**src/rtl/vga_timing_pkg.sv**
```systemverilog
// vga_timing_pkg
//   Shared timing constants for the VGA raster generator and the helper
//   that sizes its counters.
//   - SVGA_* : 800x600@60, 40 MHz pixel clock from a 240 MHz source (CLK_DIV 6)
//   - VGA_*  : 640x480@60, 25 MHz pixel clock from a 100 MHz source (CLK_DIV 4)
//   - cnt_width(total): bits needed to hold 0..total-1 (never less than 1)
package vga_timing_pkg;

  localparam int unsigned SVGA_CLK_DIV   = 6;
  localparam int unsigned SVGA_H_VISIBLE = 800;
  localparam int unsigned SVGA_H_FP      = 40;
  localparam int unsigned SVGA_H_SYNC    = 128;
  localparam int unsigned SVGA_H_BP      = 88;
  localparam int unsigned SVGA_V_VISIBLE = 600;
  localparam int unsigned SVGA_V_FP      = 1;
  localparam int unsigned SVGA_V_SYNC    = 4;
  localparam int unsigned SVGA_V_BP      = 23;
  localparam bit          SVGA_HSYNC_POL = 1'b1;
  localparam bit          SVGA_VSYNC_POL = 1'b1;

  localparam int unsigned VGA_CLK_DIV    = 4;
  localparam int unsigned VGA_H_VISIBLE  = 640;
  localparam int unsigned VGA_H_FP       = 16;
  localparam int unsigned VGA_H_SYNC     = 96;
  localparam int unsigned VGA_H_BP       = 48;
  localparam int unsigned VGA_V_VISIBLE  = 480;
  localparam int unsigned VGA_V_FP       = 10;
  localparam int unsigned VGA_V_SYNC     = 2;
  localparam int unsigned VGA_V_BP       = 33;
  localparam bit          VGA_HSYNC_POL  = 1'b0;
  localparam bit          VGA_VSYNC_POL  = 1'b0;

  function automatic int unsigned cnt_width(input int unsigned total);
    int unsigned w;
    w = (total <= 2) ? 1 : $clog2(total);
    return w;
  endfunction

endpackage

```
**src/rtl/vga_axis_counter.sv**
```systemverilog
// vga_axis_counter
//   One raster axis (horizontal or vertical): a position counter running
//   through visible, front porch, sync and back porch regions, with the sync
//   level and the active flag registered alongside the count so they always
//   describe the current count.
// Ports
//   clk    in   clock
//   rst    in   synchronous active-high reset; count parks at TOTAL-1
//   adv    in   advance strobe (one position per asserted clk edge)
//   count  out  current position, 0..TOTAL-1
//   sync   out  POL while count is inside the sync region, ~POL otherwise
//   active out  1 while count < VISIBLE
//   wrap   out  combinational: adv && count==TOTAL-1 (count returns to 0 this edge)
module vga_axis_counter
  import vga_timing_pkg::*;
#(
  parameter int unsigned VISIBLE = 800,
  parameter int unsigned FP      = 40,
  parameter int unsigned SYNC    = 128,
  parameter int unsigned BP      = 88,
  parameter bit          POL     = 1'b1,
  localparam int unsigned TOTAL  = VISIBLE + FP + SYNC + BP,
  localparam int unsigned W      = cnt_width(TOTAL)
) (
  input  logic         clk,
  input  logic         rst,
  input  logic         adv,
  output logic [W-1:0] count,
  output logic         sync,
  output logic         active,
  output logic         wrap
);

  if (FP == 0 || SYNC == 0 || BP == 0) begin : g_bad_axis
    $error("vga_axis_counter: FP, SYNC and BP must all be at least 1");
  end

  localparam logic [W-1:0] LAST       = W'(TOTAL - 1);
  localparam logic [W-1:0] VIS_END    = W'(VISIBLE);
  localparam logic [W-1:0] SYNC_BEGIN = W'(VISIBLE + FP);
  localparam logic [W-1:0] SYNC_END   = W'(VISIBLE + FP + SYNC);

  logic [W-1:0] count_nxt;

  assign wrap = adv && (count == LAST);

  always_comb begin
    count_nxt = count;
    if (adv) begin
      count_nxt = wrap ? '0 : count + W'(1);
    end
  end

  // sync/active are derived from the next count so they change on the same
  // edge as the count itself.
  always_ff @(posedge clk) begin
    if (rst) begin
      count  <= LAST;
      sync   <= ~POL;
      active <= 1'b0;
    end else if (adv) begin
      count  <= count_nxt;
      sync   <= ((count_nxt >= SYNC_BEGIN) && (count_nxt < SYNC_END)) ? POL : ~POL;
      active <= (count_nxt < VIS_END);
    end
  end

endmodule

```
**src/rtl/vga_timing_gen.sv**
```systemverilog
// vga_timing_gen
//   VGA raster timing generator. A clock divider produces one advance edge
//   every CLK_DIV clk cycles; the horizontal axis counter steps on that edge
//   and the vertical one steps on the horizontal wrap.
// Ports
//   clk          in   system clock
//   rst          in   synchronous active-high reset
//   pix_en       out  high for the one clk cycle after each advance edge
//   hsync        out  horizontal sync, level HSYNC_POL while asserted
//   vsync        out  vertical sync, level VSYNC_POL while asserted
//   visible      out  1 while (x,y) is inside the visible area
//   x            out  horizontal position 0..H_TOTAL-1
//   y            out  vertical position 0..V_TOTAL-1
//   line_start   out  pix_en && x==0
//   frame_start  out  pix_en && x==0 && y==0
module vga_timing_gen
  import vga_timing_pkg::*;
#(
  parameter int unsigned CLK_DIV   = SVGA_CLK_DIV,
  parameter int unsigned H_VISIBLE = SVGA_H_VISIBLE,
  parameter int unsigned H_FP      = SVGA_H_FP,
  parameter int unsigned H_SYNC    = SVGA_H_SYNC,
  parameter int unsigned H_BP      = SVGA_H_BP,
  parameter int unsigned V_VISIBLE = SVGA_V_VISIBLE,
  parameter int unsigned V_FP      = SVGA_V_FP,
  parameter int unsigned V_SYNC    = SVGA_V_SYNC,
  parameter int unsigned V_BP      = SVGA_V_BP,
  parameter bit          HSYNC_POL = SVGA_HSYNC_POL,
  parameter bit          VSYNC_POL = SVGA_VSYNC_POL,
  localparam int unsigned H_TOTAL  = H_VISIBLE + H_FP + H_SYNC + H_BP,
  localparam int unsigned V_TOTAL  = V_VISIBLE + V_FP + V_SYNC + V_BP,
  localparam int unsigned HW       = cnt_width(H_TOTAL),
  localparam int unsigned VW       = cnt_width(V_TOTAL)
) (
  input  logic          clk,
  input  logic          rst,
  output logic          pix_en,
  output logic          hsync,
  output logic          vsync,
  output logic          visible,
  output logic [HW-1:0] x,
  output logic [VW-1:0] y,
  output logic          line_start,
  output logic          frame_start
);

  if (CLK_DIV == 0) begin : g_bad_div
    $error("vga_timing_gen: CLK_DIV must be at least 1");
  end

  localparam int unsigned    TW        = cnt_width(CLK_DIV);
  localparam logic [TW-1:0]  TICK_LAST = TW'(CLK_DIV - 1);

  logic [TW-1:0] tick;
  logic          adv;
  logic          h_wrap;
  logic          v_wrap;
  logic          h_active;
  logic          v_active;

  // With CLK_DIV==1 TICK_LAST is 0 and tick never leaves 0, so every edge advances.
  assign adv = (tick == TICK_LAST);

  always_ff @(posedge clk) begin
    if (rst) begin
      tick        <= '0;
      pix_en      <= 1'b0;
      line_start  <= 1'b0;
      frame_start <= 1'b0;
    end else begin
      tick        <= adv ? '0 : tick + TW'(1);
      pix_en      <= adv;
      // h_wrap/v_wrap already include adv and mark the edge that lands on 0.
      line_start  <= h_wrap;
      frame_start <= h_wrap && v_wrap;
    end
  end

  vga_axis_counter #(
    .VISIBLE (H_VISIBLE),
    .FP      (H_FP),
    .SYNC    (H_SYNC),
    .BP      (H_BP),
    .POL     (HSYNC_POL)
  ) u_h (
    .clk    (clk),
    .rst    (rst),
    .adv    (adv),
    .count  (x),
    .sync   (hsync),
    .active (h_active),
    .wrap   (h_wrap)
  );

  vga_axis_counter #(
    .VISIBLE (V_VISIBLE),
    .FP      (V_FP),
    .SYNC    (V_SYNC),
    .BP      (V_BP),
    .POL     (VSYNC_POL)
  ) u_v (
    .clk    (clk),
    .rst    (rst),
    .adv    (h_wrap),
    .count  (y),
    .sync   (vsync),
    .active (v_active),
    .wrap   (v_wrap)
  );

  // Both terms are flops loaded on the same advance edge as x and y, so
  // visible changes exactly together with the coordinates.
  assign visible = h_active && v_active;

endmodule

```
**config.mk**
```make
export PLATFORM = ihp-sg13g2
export DESIGN_NAME = vga_timing_gen
export DESIGN_NICKNAME = d
export VERILOG_FILES = /design/src/rtl/vga_timing_pkg.sv /design/src/rtl/vga_axis_counter.sv /design/src/rtl/vga_timing_gen.sv
export SDC_FILE = /design/constraint.sdc
export NUM_CORES = 1
export LEC_CHECK = 0
export BUFFER_PORTS_ARGS = -buffer_cell sg13g2_buf_2
export CORE_MARGIN = 20
export CORE_UTILIZATION = 56
export CTS_CLUSTER_SIZE = 8
export DETAILED_ROUTE_END_ITERATION = 7
export PLACE_DENSITY = 0.81
export SETUP_SLACK_MARGIN = 0.15
export SYNTH_ARGS = -nofsm -noshare
export SYNTH_HDL_FRONTEND = slang
export SYNTH_SLANG_ARGS = --single-unit
```
**constraint.sdc**
```tcl
create_clock -name clk -period 1.6 [get_ports clk]
set_input_delay 0.4 -clock clk [delete_from_list [all_inputs] [get_ports clk]]
set_output_delay 0.4 -clock clk [all_outputs]
set_load 0.02 [all_outputs]
```
# Yosys cells after proc, flatten, opt, wreduce, memory -nomap -nowiden
# Cells that the tools add are included.
# W data, S select, Z words.
[totals]
input_bits = 2
reg_bits = 31
wordCells = 35
[classes]
reduce_logical = 7
order_cmp = 6
mux = 6
n_eq_ne = 3
add_sub_neg = 3
[op_table]
columns = ["operator", "count"]
rows = [
  ["$lt A11 B10 Y1 const B", 2],
  ["$mux W11", 2],
  ["$lt A10 B10 Y1 const B", 2],
  ["$mux W10", 2],
  ["$add A11 B1 Y11 const B", 1],
  ["$eq A11 B11 Y1 const B", 1],
  ["$ge A11 B10 Y1 const B", 1],
  ["$add A10 B1 Y10 const B", 1],
  ["$eq A10 B10 Y1 const B", 1],
  ["$ge A10 B10 Y1 const B", 1],
  ["$logic_and A1 B1 Y1", 6],
  ["$add A3 B1 Y3 const B", 1],
  ["$eq A3 B3 Y1 const B", 1],
  ["$mux W1", 2],
  ["$reduce_or A2 Y1", 1],
]

# Longest topological paths before layout
# Gate-level depths: netlist (run 1).
[depth]
depth_word = 8
mapped_depth = 8

# By module
# Synthesis (run 1) repeated with hierarchy kept, for this count alone.
[hier_totals]
hier_cells = 179
area_unflattened_um2 = 2962.9
[by_module_without_submodules]
columns = ["mod", "cells_each", "area_each_um2", "instances"]
rows = [
  ["vga_axis_counter at u_h", 80, 1304.5, 1],
  ["vga_axis_counter at u_v", 78, 1232.0, 1],
  ["vga_timing_gen", 21, 426.4, 1],
]

# Worst setup path before layout (run 1)
# No wires, ideal clock.
[synth_path]
path_type = "reg2reg"
startpoint = "register u_h.count[6]"
endpoint = "register u_v.sync"
setup_slack_ps = 319
setup_time_ps = 128
required_time_ps = 1472
arrival_time_ps = 1154
path_stages_with_launch = 7
cell_sequence = "dfrbpq_1 or2_1 nor4_2 nand4_1 mux2_1 or3_1 o21ai_1"
[synth_via]
elab_chain_cells = 8
[synth_lines]
columns = ["item", "line_no", "source"]
rows = [
  ["start: declaration", "vga_axis_counter.sv:28", "output logic [W-1:0] count,"],
  ["start signal: assignment", "vga_axis_counter.sv:62", "count <= count_nxt;"],
  ["$eq A11 B11 Y1 (*)", "vga_axis_counter.sv:45", "assign wrap = adv && (count == LAST);"],
  ["$logic_and A1 B1 Y1 (*)", "vga_axis_counter.sv:45", ""],
  ["$logic_and A1 B1 Y1", "vga_axis_counter.sv:45", ""],
  ["$mux W10", "vga_axis_counter.sv:50", "count_nxt = wrap ? '0 : count + W'(1);"],
  ["$mux W10", "vga_axis_counter.sv:49", "if (adv) begin"],
  ["$ge A10 B10 Y1 / $lt A10 B10 Y1 (equally long branches)", "vga_axis_counter.sv:63", "sync <= ((count_nxt >= SYNC_BEGIN) && (count_nxt < SYNC_END)) ? POL : ~POL;"],
  ["$logic_and A1 B1 Y1", "vga_axis_counter.sv:63", ""],
  ["$mux W1", "vga_axis_counter.sv:63", ""],
  ["end signal: assignment", "vga_axis_counter.sv:59", "sync <= ~POL;"],
  ["end signal: assignment", "vga_axis_counter.sv:63", ""],
  ["end: declaration", "vga_axis_counter.sv:29", "output logic sync,"],
]
# Mark *: on every way between the ends. The rest lies on a longest branch, timed or not.
# A chain may end at the register's enable or synchronous reset.

# Worst setup path in the final report (run 1)
[layout_path]
startpoint = "register u_h.count[5]"
endpoint = "register u_v.sync"
# The elaborated chain is that of the path after synthesis.

==> results of run 1 <==
[path summary, 6_finish.rpt]
check / slack [ps] / cells past startpoint / start / to
worst max-delay path: 240 / 6 / u_h.count[5]$_SDFFE_PP0P_ / u_v.sync$_SDFFE_PP0P_
worst min-delay path: 290 / 1 / tick[0]$_SDFF_PP0_ / tick[0]$_SDFF_PP0_
worst max register to register: 240 / 6 / u_h.count[5]$_SDFFE_PP0P_ / u_v.sync$_SDFFE_PP0P_
worst min register to register: 290 / 1 / tick[0]$_SDFF_PP0_ / tick[0]$_SDFF_PP0_
[cells in the final DEF, fill, tap and decap left out, types with 2 or more instances in the layout]
| cell | netlist | layout |
|---|---|---|
| dfrbpq_1 | 31 | 31 |
| tiehi | 1 | 31 |
| buf_2 | 1 | 29 |
| nor2_1 | 22 | 22 |
| nand2_1 | 21 | 21 |
| o21ai_1 | 13 | 13 |
| a21oi_1 | 12 | 12 |
| buf_1 | 4 | 12 |
| buf_4 | 1 | 9 |
| and2_1 | 8 | 8 |
| nand3_1 | 8 | 8 |
| inv_1 | 7 | 8 |
| or2_1 | 7 | 7 |
| xor2_1 | 6 | 6 |
| nand2b_1 | 4 | 4 |
| mux2_1 | 4 | 4 |
| xnor2_1 | 4 | 4 |
| nor3_1 | 5 | 4 |
| nand3b_1 | 3 | 3 |
| nor4_2 | 3 | 3 |
| or3_1 | 3 | 3 |
| a21o_1 | 3 | 3 |
| and4_1 | 3 | 3 |
| nor3_2 | 1 | 2 |
| and3_1 | 2 | 2 |
| nor2b_1 | 2 | 2 |
| nor4_1 | 2 | 2 |
[kinds of logic (layout without fill, tap and decap cells)]
group                  after synthesis  after routing  share of synthesized area, %
AO/OA/AOI/OAI                       29             29                         9.333
buffers and inverters               13             58                         3.030
other                                1             31                        0.2424
XOR/XNOR                            10             10                         4.848
multiplexers                         4              4                         2.424
AND/OR/NAND/NOR                     95             95                         29.39
flip-flops                          31             31                         50.73
[registers in the layout (all words and copies together) (netlist names)]
name	cells
frame_start	1
line_start	1
pix_en	1
tick	3
u_h.active	1
u_h.count	11
u_h.sync	1
u_v.active	1
u_v.count	10
u_v.sync	1
[per-stage QoR]
stage / total power, mW / cells
global placement: 1.081 / 245
floorplan: 1.069 / 213
detailed placement: 1.083 / 245
CTS: 1.461 / 255
finish: 1.454 / 258
global route: 1.509 / 258
[timing repair]
item                       in CTS  in global routing
hold endpoints to repair        0                  0
setup buffers                   0                  3
gates resized for setup         0                  1
setup endpoints to repair       0                  2
[power breakdown]
group          switching (mW)  internal, mW
Combinational          0.0370        0.0170
Sequential            0.00521          1.02
Clock                   0.171         0.207
[layer usage]
metal | up-vias | share of wire (%) | wire length (um)
Metal5 | - | 0 | 0
Metal4 | 0 | 5.1 | 280
Metal3 | 43 | 40 | 2179
Metal2 | 603 | 55 | 2995
Metal1 | 764 | - | -
[critical path: cells and delay by family, from the launching register on]
family          cells  cell delay (ps)
compound gates      1               90
flops               1              240
simple gates        4              740
mux                 1              170
[area by class of cell]
type                            count  area (um^2)  share of cell area, %
Inverter                            7        38.10                  1.043
Sequential cell                    31         1519                  41.58
Tie cell                           31        225.0                  6.160
Clock inverter                      1        5.443                 0.1490
Clock buffer                        9        130.6                  3.577
Timing Repair Buffer               41        350.2                  9.588
Multi-Input combinational cell    138         1384                  37.90
==> flow_metrics.env, run 1 <==
export IMPL_synth_ff_type="dfrbpq_1"
export IMPL_final_core_util_pct=74.06
export IMPL_hp_class="reg2reg"
export IMPL_path_class="reg2reg"
export IMPL_p_leak_nw=97.80
export IMPL_hold_buffers=0
export IMPL_rsz0062_at_grt="false"
export IMPL_fin_ws_ps=237.7
export IMPL_startpoint_type="flop"
export IMPL_final_nets=261
export IMPL_peakVddDrop_mv=2.766
export IMPL_status="finished clean"
export IMPL_syn_area_um2=2994
export IMPL_yosysTopAreaCellShare_pct=50.73
export IMPL_yosys_area_top_type="dfrbpq_1"
export IMPL_wl_per_cell_um=21.14
export IMPL_min_period_over_period_pct=85.15
export IMPL_max_slew_margin_rel_pct=91.55
export IMPL_finalInstanceArea_um2=3652
export IMPL_clk_pin_slew_worst_paths_ps=40
export IMPL_htree_levels=3
export IMPL_fp_dieH_um=113.1
export IMPL_grt_start_max_net_pins=9
export IMPL_antenna_found_initial=0
export IMPL_route_detailed_drc=0
export IMPL_critPathMaxStageDelay_ps=240
export IMPL_grt_usage_pct=6.541
export IMPL_timing_final_crit_period_ps=1362
export IMPL_start_util_pct=60.71
export IMPL_die_w_um=113.1
export IMPL_dpl_cell_area_um2=3487
export IMPL_fillCellCount=234
export IMPL_area_growth_pct=22.00
export IMPL_vias=1410
export IMPL_layout_drive_gt1_share_pct=16.67
export IMPL_arrival_ps=1450
export IMPL_synth_common_cells="dfrbpq_1, nor2_1, nand2_1"
export IMPL_die_area_um2=12800
export IMPL_synth_cells=183
export IMPL_nWellTaps=0
export IMPL_fmax_ghz=0.7340
export IMPL_grt_use_metal2_pct=18.02
export IMPL_finalSetupViolations=0
export IMPL_cp_cell_sequence="nand2b_1 -> nor4_2 -> nand4_1 -> mux2_1 -> or3_1 -> o21ai_1"
export IMPL_synthMostInstantiatedCell="dfrbpq_1"
export IMPL_clockBufferDepth=2
export IMPL_metal3_usage_pct=9.187
export IMPL_cts_tree="built"
export IMPL_vias_per_cell=5.465
export IMPL_drv_slew=0
export IMPL_hold_violations=0
export IMPL_drv_fanout=0
export IMPL_coreArea_um2=4932
export IMPL_cts_sinks=31
export IMPL_rows=18
export IMPL_tightest_slew_ps=211.8
export IMPL_timing_setup_tns_ps=0
export IMPL_cts_buffers_inserted=9
export IMPL_place_congestion=0.5026
export IMPL_syn_area_per_cell_um2=16.36
export IMPL_ant_nets=0
export IMPL_post_place_ws_ps=236.9
export IMPL_ctsRootBufferMaster="buf_4"
export IMPL_use_metal4_pct=0.1534
export IMPL_maxCapViolations=0
export IMPL_grt_busiest_layer="Metal2"
export IMPL_ys_ff_latch=31
export IMPL_n_antenna_cell=0
export IMPL_portBuffers=28
export IMPL_cpMaxStageDelayCell="dfrbpq_1"
export IMPL_dp_hpwl_mm=4.292
export IMPL_wirelength_mm=5.454
export IMPL_synth_seq_area_share_pct=50.73
export IMPL_cp_required_ps=1690
export IMPL_grt_pass1_vias=1477
export IMPL_drt_iter0_markers=113
export IMPL_clock_skew_ps=3.513
export IMPL_crit_fanout=8
export IMPL_power_density_nw_per_um2=398.0
export IMPL_first_pass_iters=4
export IMPL_hold_ws_ps=287.2
export IMPL_grt_pass1_wl_mm=9.021
export IMPL_clkLatencyLatePin_ps=210
export IMPL_end_kind="flop"
export IMPL_ys_warnings_count=1
export IMPL_grt_overflow=0
export IMPL_yosys_cell_types_count=29
export IMPL_io_pins=29
export IMPL_synthTopCellsByArea="dfrbpq_1, nor2_1, nand2_1"
Power figures use the tool's default switching activity.
==> run 2, diff against run 1 <==
--- a/config.mk
+++ b/config.mk
@@ -7,10 +7,10 @@
 export LEC_CHECK = 0
 export BUFFER_PORTS_ARGS = -buffer_cell sg13g2_buf_2
 export CORE_MARGIN = 20
-export CORE_UTILIZATION = 56
+export CORE_UTILIZATION = 51
 export CTS_CLUSTER_SIZE = 8
 export DETAILED_ROUTE_END_ITERATION = 7
-export PLACE_DENSITY = 0.81
+export PLACE_DENSITY = 0.87
 export SETUP_SLACK_MARGIN = 0.15
 export SYNTH_ARGS = -nofsm -noshare
 export SYNTH_HDL_FRONTEND = slang
==> constraint.sdc (replaced) <==
create_clock -name clk -period 1.2 [get_ports clk]
set_input_delay 0.3 -clock clk [delete_from_list [all_inputs] [get_ports clk]]
set_output_delay 0.3 -clock clk [all_outputs]
set_load 0.02 [all_outputs]
==> flow_metrics.env, run 2 (synthesis gave the netlist of run 1 again) <==
export IMPL_grt_usage_pct=6.896
export IMPL_clkLatencyLatePin_ps=220
export IMPL_end_kind="flop"
export IMPL_cts_buffers_inserted=9
export IMPL_maxCapViolations=0
export IMPL_max_slew_margin_rel_pct=91.68
export IMPL_comb_power_share_pct=4.8
export IMPL_ff2ff_setup_slack_ps=-120
export IMPL_largest_reg_flops=11
export IMPL_min_delay_start="u_h.active$_SDFFE_PP0P_"
export IMPL_ctsRootBufferMaster="buf_4"
export IMPL_hp_class="reg2reg"
export IMPL_fp_dieH_um=116.6
export IMPL_cp_required_ps=1290
export IMPL_fin_cells=317
export IMPL_clockBufferDepth=2
export IMPL_hold_buffers=0
export IMPL_peakVddDrop_mv=5.718
export IMPL_place_congestion=0.4682
export IMPL_cts_tree="built"
export IMPL_metal4_length_um=768
export IMPL_violations="setup timing"
export IMPL_grt_overflow=0
export IMPL_arrival_ps=1410
export IMPL_layout_commonest_cell="buf_1"
export IMPL_cpMaxStageDelayCell="nor3_2"
export IMPL_route_detailed_drc=0
export IMPL_drt_iter0_markers=224
export IMPL_grt_pass1_vias=1635
export IMPL_route_metal3_wl_mm=2.686
export IMPL_r2r_cells=6
export IMPL_post_place_ws_ps=-42.71
export IMPL_routed_top_layer="Metal4"
export IMPL_rsz0062_at_grt="true"
export IMPL_vias_per_cell=5.609
export IMPL_rows=19
export IMPL_n_antenna_cell=0
export IMPL_layout_drive_gt1_share_pct=31.55
export IMPL_ant_nets=0
export IMPL_crit_fanout=6
export IMPL_wl_per_cell_um=22.79
export IMPL_critPathTopFamily="simple AND/OR/NAND/NOR gates"
export IMPL_p_sw_share_pct=15.68
export IMPL_die_area_um2=13600
export IMPL_start_util_pct=54.62
export IMPL_die_w_um=116.6
export IMPL_critPathMaxStageDelay_ps=230
export IMPL_fin_ws_ps=-120.2
export IMPL_portBuffers=28
export IMPL_crit_buf_inv=0
export IMPL_path_class="reg2reg"
export IMPL_power_density_nw_per_um2=475.2
export IMPL_min_to="u_h.active$_SDFFE_PP0P_"
export IMPL_dp_cells=268
export IMPL_drv_slew=0
export IMPL_wl_metal2_mm=3.768
export IMPL_wirelength_mm=7.224
export IMPL_timing_final_crit_period_ps=1320
export IMPL_fmax_ghz=0.7574
export IMPL_p_leak_nw=109.6
export IMPL_first_pass_iters=4
export IMPL_nWellTaps=0
export IMPL_min_period_over_period_pct=110.0
export IMPL_final_cell_mix="buf_1, buf_2, tiehi"
export IMPL_htree_levels=3
export IMPL_cts_sinks=31
export IMPL_hold_depth=2
export IMPL_coreArea_um2=5481
export IMPL_drv_fanout=0
export IMPL_clock_skew_ps=5.932
export IMPL_pwr_share_clk_pct=28.6
export IMPL_r2r_end="u_v.sync$_SDFFE_PP0P_"
export IMPL_cp_cell_sequence="nand3b_1 -> nor3_2 -> nand3_1 -> xor2_1 -> or3_1 -> o21ai_1"
export IMPL_final_nets=314
export IMPL_io_pins=29
export IMPL_antenna_found_initial=0
export IMPL_r2r_start="tick[0]$_SDFF_PP0_"
export IMPL_status="complete, but fails checks"
export IMPL_clk_pin_slew_worst_paths_ps=40
export IMPL_vias=1778
export IMPL_p_int_mw=1.727
export IMPL_finalSetupViolations=15
export IMPL_fillCellCount=201
export IMPL_reg_top3="u_h.count (11), u_v.count (10), tick (3)"
export IMPL_regMostFlops="u_h.count"
export IMPL_tightest_slew_ps=208.7
export IMPL_hold_violations=0
export IMPL_seq_power_share_pct=66.6
export IMPL_startpoint_type="flop"
export IMPL_dp_hpwl_mm=4.346
export IMPL_grt_start_max_net_pins=9
export IMPL_area_growth_pct=43.94
export IMPL_final_core_util_pct=78.62
export IMPL_p_sw_mw=0.3210
export IMPL_grt_pass1_wl_mm=10.39
run 2: changes by cell type in the layout (fill, tap and decap cells not counted), sizes merged:
cell,previous run,this run
buf,50,109
run 2: cell type report:
| cell class | instances | area, um^2 | share of cell area (%) |
|---|---|---|---|
| Sequential cell | 31 | 1537 | 35.66 |
| Multi-Input combinational cell | 138 | 1490 | 34.57 |
| Timing Repair Buffer | 94 | 840.1 | 19.49 |
| Tie cell | 31 | 225.0 | 5.221 |
| Clock buffer | 15 | 174.2 | 4.042 |
| Inverter | 7 | 38.10 | 0.8842 |
| Clock inverter | 1 | 5.443 | 0.1263 |
run 2: layer usage:
| metal | global-route usage (%) | vias to the layer above |
|---|---|---|
| Metal3 | 8.875 | 120 |
| Metal2 | 19.69 | 778 |
| Metal1 | - | 880 |
| Metal5 | 0 | - |
| Metal4 | 0.5536 | 0 |
run 2: timing repair:
| action | 4_1_cts | 5_1_grt |
|---|---|---|
| resized for setup | 25 | 25 |
| setup endpoints to repair | 21 | 27 |
| pin swaps | 14 | 17 |
| hold endpoints to repair | 0 | 0 |
| setup buffers | 20 | 13 |
run 2: power groups by stage:
| stage | clock network [mW] | logic, mW | registers, mW |
|---|---|---|---|
| 2_1_floorplan | 0 | 0.0468 | 1.38 |
| 3_3_place_gp | 0 | 0.0747 | 1.38 |
| 3_5_place_dp | 0 | 0.0753 | 1.38 |
| 4_1_cts | 0.594 | 0.0849 | 1.36 |
| 5_1_grt | 0.637 | 0.109 | 1.36 |
| 6_report | 0.585 | 0.0986 | 1.36 |
run 2: worst max path at each step:
stage / from / to / slack, ps / depth (start not counted)
final: tick[0]$_SDFF_PP0_ / u_v.sync$_SDFFE_PP0P_ / -120 / 6
after CTS: tick[1]$_SDFF_PP0_ / u_v.sync$_SDFFE_PP0P_ / 10 / 6
after global routing: u_h.count[2]$_SDFFE_PP1P_ / u_v.sync$_SDFFE_PP0P_ / -190 / 7
after floorplan: tick[1]$_SDFF_PP0_ / u_v.sync$_SDFFE_PP0P_ / -30 / 8
after global placement: tick[1]$_SDFF_PP0_ / u_v.sync$_SDFFE_PP0P_ / 10 / 6
after detailed placement: tick[1]$_SDFF_PP0_ / u_h.sync$_SDFFE_PP0P_ / -40 / 8
run 2: per-stage QoR:
| step | TNS [ps] | area, um^2 | hold slack [ps] | power [mW] |
|---|---|---|---|---|
| 3_3_place_gp | 0 | 3690 | 272.9 | 1.451 |
| 6_report | -869.1 | 4309 | 281.2 | 2.048 |
| 4_1_cts | 0 | 4121 | 277.7 | 2.041 |
| 5_1_grt | -1985 | 4309 | 283.5 | 2.109 |
| 2_1_floorplan | -27.71 | 3250 | 259.7 | 1.429 |
| 3_5_place_dp | -114.2 | 3690 | 274.9 | 1.452 |
run 2: worst reg2reg max path: stages, from the launching register on:
cell      delay [ps]
dfrbpq_1         200
nand3b_1         160
nor3_2           230
nand3_1          190
xor2_1           150
or3_1            180
o21ai_1           80
